$ cat src/rtl/rr_dequeue_ctrl.sv
// +----------------------------------------------------------------------------+
// | rr_dequeue_ctrl: pops the arbiter-granted queue into a valid/ready output  |
// | register. Optional RR_DEQUEUE_STATS_EN adds per-queue pop counters. Rev 1.0 |
// +----------------------------------------------------------------------------+
`default_nettype none

module rr_dequeue_ctrl #(
  parameter int QUEUE_QUANTITY = 4,
  parameter int DATA_BITS      = 8,
  parameter int BUF_WIDTH      = 3
) (
  input  logic                                clk,
  input  logic                                rst,
  input  logic                                enb,
  input  logic [$clog2(QUEUE_QUANTITY)-1:0]   selector,
  input  logic                                selector_enb,
  input  logic [QUEUE_QUANTITY-1:0]           buf_empty,
  input  logic [QUEUE_QUANTITY*DATA_BITS-1:0] buf_data,
  output logic [QUEUE_QUANTITY-1:0]           pop,
  output logic [DATA_BITS-1:0]                data_out,
  output logic                                data_valid,
  input  logic                                data_ready,
  output logic [$clog2(QUEUE_QUANTITY)-1:0]   queue_id,
  output logic                                err_sel
`ifdef RR_DEQUEUE_STATS_EN
  ,
  output logic [QUEUE_QUANTITY*(BUF_WIDTH+8)-1:0] pop_count
`endif
);

  localparam int SEL_W = $clog2(QUEUE_QUANTITY);

  localparam logic [0:0] ST_EMPTY = 1'b0;
  localparam logic [0:0] ST_FULL  = 1'b1;

  logic [0:0]           state_q, state_d;
  logic [DATA_BITS-1:0] data_q;
  logic [SEL_W-1:0]     qid_q;
  logic                 err_q, err_d;

  logic                 sel_empty;
  logic [DATA_BITS-1:0] sel_data;
  logic                 sel_oor;
  logic                 acc;

  // Out-of-range selectors fall through with sel_empty=1 so they never pop.
  always_comb begin
    sel_empty = 1'b1;
    sel_data  = '0;
    for (int i = 0; i < QUEUE_QUANTITY; i++) begin
      if (selector == SEL_W'(i)) begin
        sel_empty = buf_empty[i];
        sel_data  = buf_data[i*DATA_BITS +: DATA_BITS];
      end
    end
  end

  generate
    if ((1 << SEL_W) > QUEUE_QUANTITY) begin : g_sel_range
      assign sel_oor = (32'(selector) >= 32'(QUEUE_QUANTITY));
    end else begin : g_sel_pow2
      assign sel_oor = 1'b0;
    end
  endgenerate

  assign acc = rst & enb & selector_enb & ~sel_oor & ~sel_empty
             & ((state_q == ST_EMPTY) | data_ready);

  always_comb begin
    pop = '0;
    for (int i = 0; i < QUEUE_QUANTITY; i++) begin
      pop[i] = acc & (selector == SEL_W'(i));
    end
  end

  // FSM: state register
  always_ff @(posedge clk or negedge rst) begin
    if (!rst) begin
      state_q <= ST_EMPTY;
    end else begin
      state_q <= state_d;
    end
  end

  // FSM: next state
  always_comb begin
    state_d = state_q;
    if (enb) begin
      case (state_q)
        ST_EMPTY: if (acc) state_d = ST_FULL;
        ST_FULL: begin
          if (acc)             state_d = ST_FULL;
          else if (data_ready) state_d = ST_EMPTY;
        end
        default:               state_d = ST_EMPTY;
      endcase
    end
  end

  // FSM: outputs
  always_comb begin
    data_valid = (state_q == ST_FULL);
  end

  assign err_d = enb & selector_enb & (sel_oor | sel_empty);

  always_ff @(posedge clk or negedge rst) begin
    if (!rst) begin
      data_q <= '0;
      qid_q  <= '0;
      err_q  <= 1'b0;
    end else begin
      err_q <= err_d;
      if (acc) begin
        data_q <= sel_data;
        qid_q  <= selector;
      end
    end
  end

  assign data_out = data_q;
  assign queue_id = qid_q;
  assign err_sel  = err_q;

`ifdef RR_DEQUEUE_STATS_EN
  localparam int CNT_W = BUF_WIDTH + 8;

  generate
    for (genvar g = 0; g < QUEUE_QUANTITY; g++) begin : g_stats
      logic [CNT_W-1:0] cnt_q;

      always_ff @(posedge clk or negedge rst) begin
        if (!rst) begin
          cnt_q <= '0;
        end else if (pop[g] && (cnt_q != {CNT_W{1'b1}})) begin
          cnt_q <= cnt_q + 1'b1;
        end
      end

      assign pop_count[g*CNT_W +: CNT_W] = cnt_q;
    end
  endgenerate
`endif

endmodule

`default_nettype wire
$ cat config.mk
export PLATFORM = ihp-sg13g2
export DESIGN_NAME = rr_dequeue_ctrl
export DESIGN_NICKNAME = d
export VERILOG_FILES = /design/src/rtl/rr_dequeue_ctrl.sv
export SDC_FILE = /design/constraint.sdc
export NUM_CORES = 1
export LEC_CHECK = 0
export BUFFER_PORTS_ARGS = -buffer_cell sg13g2_buf_2
export CAP_MARGIN = 20
export CORE_AREA = 20 20 83 86
export CTS_CLUSTER_SIZE = 5
export DETAILED_ROUTE_END_ITERATION = 12
export DIE_AREA = 0 0 103 106
export PLACE_DENSITY = 0.66
export SKIP_LAST_GASP = 1
export SLEW_MARGIN = 0
export SYNTH_ARGS = -nofsm -noshare
export SYNTH_HDL_FRONTEND = slang
export SYNTH_SLANG_ARGS = --single-unit
$ cat constraint.sdc
create_clock -name clk -period 3.27 [get_ports clk]
set_input_delay 0.327 -clock clk [delete_from_list [all_inputs] [get_ports clk]]
set_output_delay 0.327 -clock clk [all_outputs]
set_load 0.02 [all_outputs]
==> flow_summary.json, run 1 <==
{
  "syn-num-nets": 92,
  "max_slew_margin_pct": 89.83,
  "placedCellCount": 106,
  "synth_commonest_cells": "dfrbpq_1, mux2_1, mux4_1",
  "vias": 575,
  "setup.worst_path.class": "input port to output port",
  "die-area_um2": 10920,
  "rsz0062_at_grt": "no",
  "chipHeight_um": 106,
  "skew_ns": 0.002670,
  "ys_seq_area_share_pct": 44.75,
  "ant_nets": 0,
  "route.metal3.wl_um": 1611,
  "cts_hold_buf": 0,
  "row_count": 16,
  "yosysTopAreaCell": "dfrbpq_1",
  "root_buffer": "buf_2",
  "diodes": 0,
  "status": "completed",
  "critPathCaptureType": "output port",
  "drive_gt1_share_pct": 56.88,
  "portBuffers": 58,
  "dpl_cell_area_um2": 1800,
  "tns_ns": 0,
  "min_period_over_period_pct": 49.20,
  "min_period_ns": 1.609,
  "grt_overflow": 0,
  "drt_wl_total_um": 3586,
  "gp_congestion": 0.5744,
  "drc": 0,
  "core_um2": 3774,
  "nFillCells": 233,
  "cts_resized": 0,
  "initial_core_util_pct": 34.81,
  "critPathTopFamily": "simple AND/OR/NAND/NOR gates",
  "cts_tree": "built",
  "grt_max_degree": 9,
  "start_kind": "input port",
  "stdcell_count": 109,
  "ys_types": 12,
  "cts_setup_buffers": 0,
  "synth_ff_type": "dfrbpq_1",
  "track_usage_pct": 4.585,
  "cts_buffers": 3,
  "nets": 154,
  "netlist_area_um2": 1314,
  "fmax_ghz": 0.6216,
  "syn_area_per_cell_um2": 26.81,
  "stdcell_area_um2": 1827,
  "clk_path_buf_depth": 2,
  "power_leakage_nw": 130.5,
  "drv_cap": 0,
  "slowest_stage": "mux4_1",
  "netlist_instances": 49,
  "grt_pass1_wl_um": 5292,
  "required_ns": 2.94,
  "routedWlPerCell_um": 32.90,
  "antenna_found_initial": 0,
  "arrival_ns": 1.28,
  "viasPerCell": 5.275,
  "setup_viol": 0,
  "grt_pass1_vias": 676,
  "finalMaxSlewViolations": 0,
  "drt-metal2-wl_um": 1970,
  "yosysWarnings": 1,
  "power_density_nw_per_um2": 234.2,
  "cp_num_buf_inv": 2,
  "ios": 59,
  "die_w_um": 103,
  "ys_top_cells_by_area": "dfrbpq_1, mux4_1, mux2_1",
  "hold_path.class": "flop to flop",
  "worstPathCellList": "buf_2 > mux4_1 > nor3_2 > and3_1 > buf_2",
  "dr_wl_metal4_um": 5,
  "first_iter_violations": 18,
  "drv_fanout": 0,
  "tap_cells": 0,
  "synth.most_common_cell": "dfrbpq_1",
  "area_delta_synth_final_pct": 39.09,
  "synth_top_area_share_pct": 44.75,
  "hold_viol": 0,
  "dp_hpwl_um": 3187,
  "peakVddDrop_mv": 1.818,
  "path_clk_slew_ns": 0.06,
  "ys_ff_latch": 12,
  "first_pass_iters": 2,
  "cts.sinks": 12,
  "cts_max_level": 1,
  "clk_latency_ns": 0.16,
  "tightest_slew_ns": 0.2550,
  "crit_fanout": 8,
  "finalPower_uw": 427.8,
  "max_stage_delay_ns": 0.29,
  "crit_top_cell": "buf_2"
}
[state kept, by name, indices dropped and copies added (netlist names)]
| signal | flops |
|---|---|
| data_out | 8 |
| queue_id | 2 |
| data_valid | 1 |
| err_sel | 1 |
[path summary, 6_finish.rpt]
kind | start | end | slack [ns] | cells past startpoint
min reg2reg | data_valid | data_valid | 0.32 | 2
max | selector[0] | pop[0] | 1.66 | 5
max reg2reg | data_valid | data_out[3] | 2.18 | 4
min in group asynchronous | rst | data_out[7] | 0.41 | 1
max in group asynchronous | rst | data_out[3] | 2.62 | 2
min | data_valid | data_valid | 0.32 | 2
[kinds of logic (layout without fill, tap and decap cells)]
group | Yosys count | after routing | share of synthesized area [%]
flip-flops | 12 | 12 | 44.75
AO/OA/AOI/OAI | 1 | 1 | 0.6906
multiplexers | 19 | 19 | 39.92
AND/OR/NAND/NOR | 10 | 10 | 8.564
buffers and inverters | 7 | 67 | 6.077
[worst register-to-register path: stages (launching register included)]
cell,delay (ns)
dfrbpq_1,0.20
nor2b_1,0.09
nor3_2,0.23
buf_1,0.25
mux2_1,0.21
[routing by layer]
metal   track usage (%)  up-vias  share of wire [%]
Metal1                -      329                  -
Metal2            11.86      244                 55
Metal3            7.176        2                 45
Metal4                0        0               0.14
Metal5                0        -                  0
[placed cells by master, fill, tap and decap left out, drive strengths merged]
cell / instances
and3: 5
mux2: 10
buf: 65
mux4: 9
o21ai: 1
nor3: 1
nand3: 1
nor2b: 1
inv: 2
nand2: 2
dfrbpq: 12
[area by class of cell]
type                    instances  area (um^2)  share of cell area (%)
repair buffers                 62        555.2                   30.39
inverters                       2        10.89                  0.5958
multi-input cells              30        645.9                   35.35
clock buffers                   3        27.22                   1.490
flip-flops and latches         12        587.9                   32.17
[power by group]
part	switching [mW]	internal, mW
logic	0.0539	0.0660
clock network	0.0266	0.0183
registers	0.0128	0.250
[metrics by stage]
step                utilization, %  setup slack [ns]  hold slack [ns]
finish                       48.41             1.661           0.3166
CTS                          48.41             1.650           0.3216
floorplan                        -             1.782           0.3272
global placement             47.69             1.683           0.2899
detailed placement           47.69             1.651           0.3065
global route                 48.41             1.564           0.3168
Note: power is estimated with default switching activity, not from simulation.
==> run 2: changes to the inputs <==
Settings changed: ABC_AREA set to 1, PLACE_DENSITY 0.66 to 0.71.
Clock period 3.27 ns to 1.63 ns, I/O delays scaled along.
==> run 2 against run 1 <==
Compared with the run above: sequential share of layout area fell by 3.1 points; synthesized area rose by 13%; worst setup slack got worse by 1.2 ns; non-clock buffer count rose by 2; sequential power rose by 96%.
==> flow_summary.json, run 2 <==
{
  "start_kind": "input port",
  "finalCoreUtilization_pct": 53.51,
  "routedWlPerCell_um": 22.34,
  "cts_max_level": 1,
  "crit_top_cell": "buf_2",
  "initial_core_util_pct": 39.38,
  "ys_seq_area_share_pct": 39.57,
  "worstPathCellList": "buf_2 > buf_1 > nor3_1 > nor2_1 > nand2_2 > nand3_1 > nor2b_1 > buf_2",
  "tightest_slew_ns": 0.3132,
  "die-area_um2": 10920,
  "cts_tree": "built",
  "max_stage_delay_ns": 0.18,
  "antenna_found_initial": 0,
  "power_leakage_nw": 116.8,
  "min_period_ns": 1.174,
  "vias": 912,
  "root_buffer": "buf_2",
  "required_ns": 1.47,
  "status": "completed",
  "hold_viol": 0,
  "synth.most_common_cell": "nand2_1",
  "multi_input_area_um2": 802.0,
  "drv_fanout": 0,
  "finalMaxSlewViolations": 0,
  "gp_congestion": 0.6095,
  "max_slew_margin_pct": 87.51,
  "dp_hpwl_um": 3515,
  "clk_latency_ns": 0.16,
  "layout_commonest_cell": "buf_2",
  "arrival_ns": 1.01,
  "synth_top_area_share_pct": 39.57,
  "ant_nets": 0,
  "grt_max_degree": 9,
  "ys_types": 18,
  "cts.sinks": 12,
  "cts_resized": 0,
  "finalPower_uw": 833.0,
  "yosysTopAreaCell": "dfrbpq_1",
  "setup_viol": 0,
  "nets": 224,
  "synth_ff_type": "dfrbpq_1",
  "min_period_over_period_pct": 72.04,
  "largest_reg_flops": 8,
  "netlist_instances": 117,
  "track_usage_pct": 5.346,
  "grt_pass1_vias": 1023,
  "die_w_um": 103,
  "area_delta_synth_final_pct": 35.90,
  "drc": 0,
  "drt_wl_total_um": 3999,
  "cts_setup_buffers": 0,
  "drv_cap": 0,
  "row_count": 16,
  "drive_gt1_share_pct": 35.75,
  "syn_area_per_cell_um2": 12.70,
  "cts_buffers": 3,
  "diodes": 0,
  "seq_area_um2": 587.9,
  "ios": 59,
  "core_um2": 3774,
  "synth_commonest_cells": "nand2_1, nor2_1, dfrbpq_1",
  "netlist_area_um2": 1486,
  "cts_hold_buf": 0,
  "rsz0062_at_grt": "no",
  "final_cell_mix": "buf_2, nand2_1, nor2_1, dfrbpq_1, nand3_1",
  "crit_fanout": 6,
  "setup.worst_path.class": "input port to output port",
  "portBuffers": 58,
  "skew_ns": 0.0004767,
  "slowest_stage": "nand3_1",
  "first_iter_violations": 29,
  "tns_ns": 0,
  "viasPerCell": 5.095,
  "grt_overflow": 0,
  "syn-num-nets": 160,
  "rrSetupSlack_ns": 0.72,
  "grt_pass1_wl_um": 6321,
  "power_density_nw_per_um2": 412.5,
  "yosysWarnings": 1,
  "ys_top_cells_by_area": "dfrbpq_1, nand2_1, nor2_1",
  "nFillCells": 243,
  "path_clk_slew_ns": 0.06,
  "ys_ff_latch": 12,
  "chipHeight_um": 106,
  "first_pass_iters": 4,
  "critPathCaptureType": "output port",
  "hold_path.class": "input port to flop",
  "fmax_ghz": 0.8516,
  "clk_path_buf_depth": 2,
  "peakVddDrop_mv": 0.5848,
  "tap_cells": 0
}
-- run 2: cell count changes after synthesis, moves of 3 or more --
cell	previous run	this run
a21oi_1	0	9
a22oi_1	0	9
and3_1	5	2
inv_1	2	6
mux2_1	10	0
mux4_1	9	0
nand2_1	2	32
nand3_1	1	10
nor2_1	0	15
nor2b_1	1	9
-- run 2: stage by stage --
| step | setup slack, ns | instance area, um^2 | instances | hold WS, ns |
|---|---|---|---|---|
| 3_3_place_gp | 0.4825 | 1992 | 176 | 0.2864 |
| 4_1_cts | 0.4495 | 2019 | 179 | 0.1621 |
| 5_1_grt | 0.3470 | 2019 | 179 | 0.1594 |
| 6_report | 0.4558 | 2019 | 179 | 0.1600 |
| 3_5_place_dp | 0.4455 | 1992 | 176 | 0.2833 |
| 2_1_floorplan | 0.5814 | 1486 | 117 | 0.2585 |
-- run 2: path summary, 6_finish.rpt --
| kind | start | endpoint | depth (start not counted) |
|---|---|---|---|
| setup / recovery | selector[1] | pop[0] | 8 |
| hold / removal | selector_enb | err_sel | 2 |
| setup reg to reg | data_valid | data_out[0] | 5 |
| hold reg to reg | data_out[3] | data_out[3] | 2 |
| max in group asynchronous | rst | data_out[1] | 2 |
| min in group asynchronous | rst | data_out[4] | 1 |
-- run 2: cell families (layout without fill, tap and decap cells) --
kind of cell | count (synthesis) | after routing | share of synthesized area [%]
flops | 12 | 12 | 39.57
buf+inv | 11 | 73 | 6.473
compound gates | 18 | 18 | 12.07
simple gates | 76 | 76 | 41.89
-- run 2: cell type report --
cell class	instances	area share, %
Multi-Input combinational cell	94	39.71
Inverter	6	1.617
Timing Repair Buffer	64	28.21
Sequential cell	12	29.11
Clock buffer	3	1.348
-- run 2: critical path: cells and delay by family --
kind,cells,cell delay [ns]
buffers and inverters,3,0.33
and+or+nand+nor,5,0.51
-- run 2: routing by layer --
layer   vias to the layer above  global-route usage (%)  routed length [um]
Metal4                        0                       0                  27
Metal3                        8                   9.743                2110
Metal1                      523                       -                   -
Metal2                      381                   11.91                1861
Metal5                        -                       0                   0
-- run 2: report_power, final --
group	switching (mW)	internal (mW)
Sequential	0.0238	0.492
Combinational	0.124	0.104
Clock	0.0528	0.0367
Total	0.200	0.633
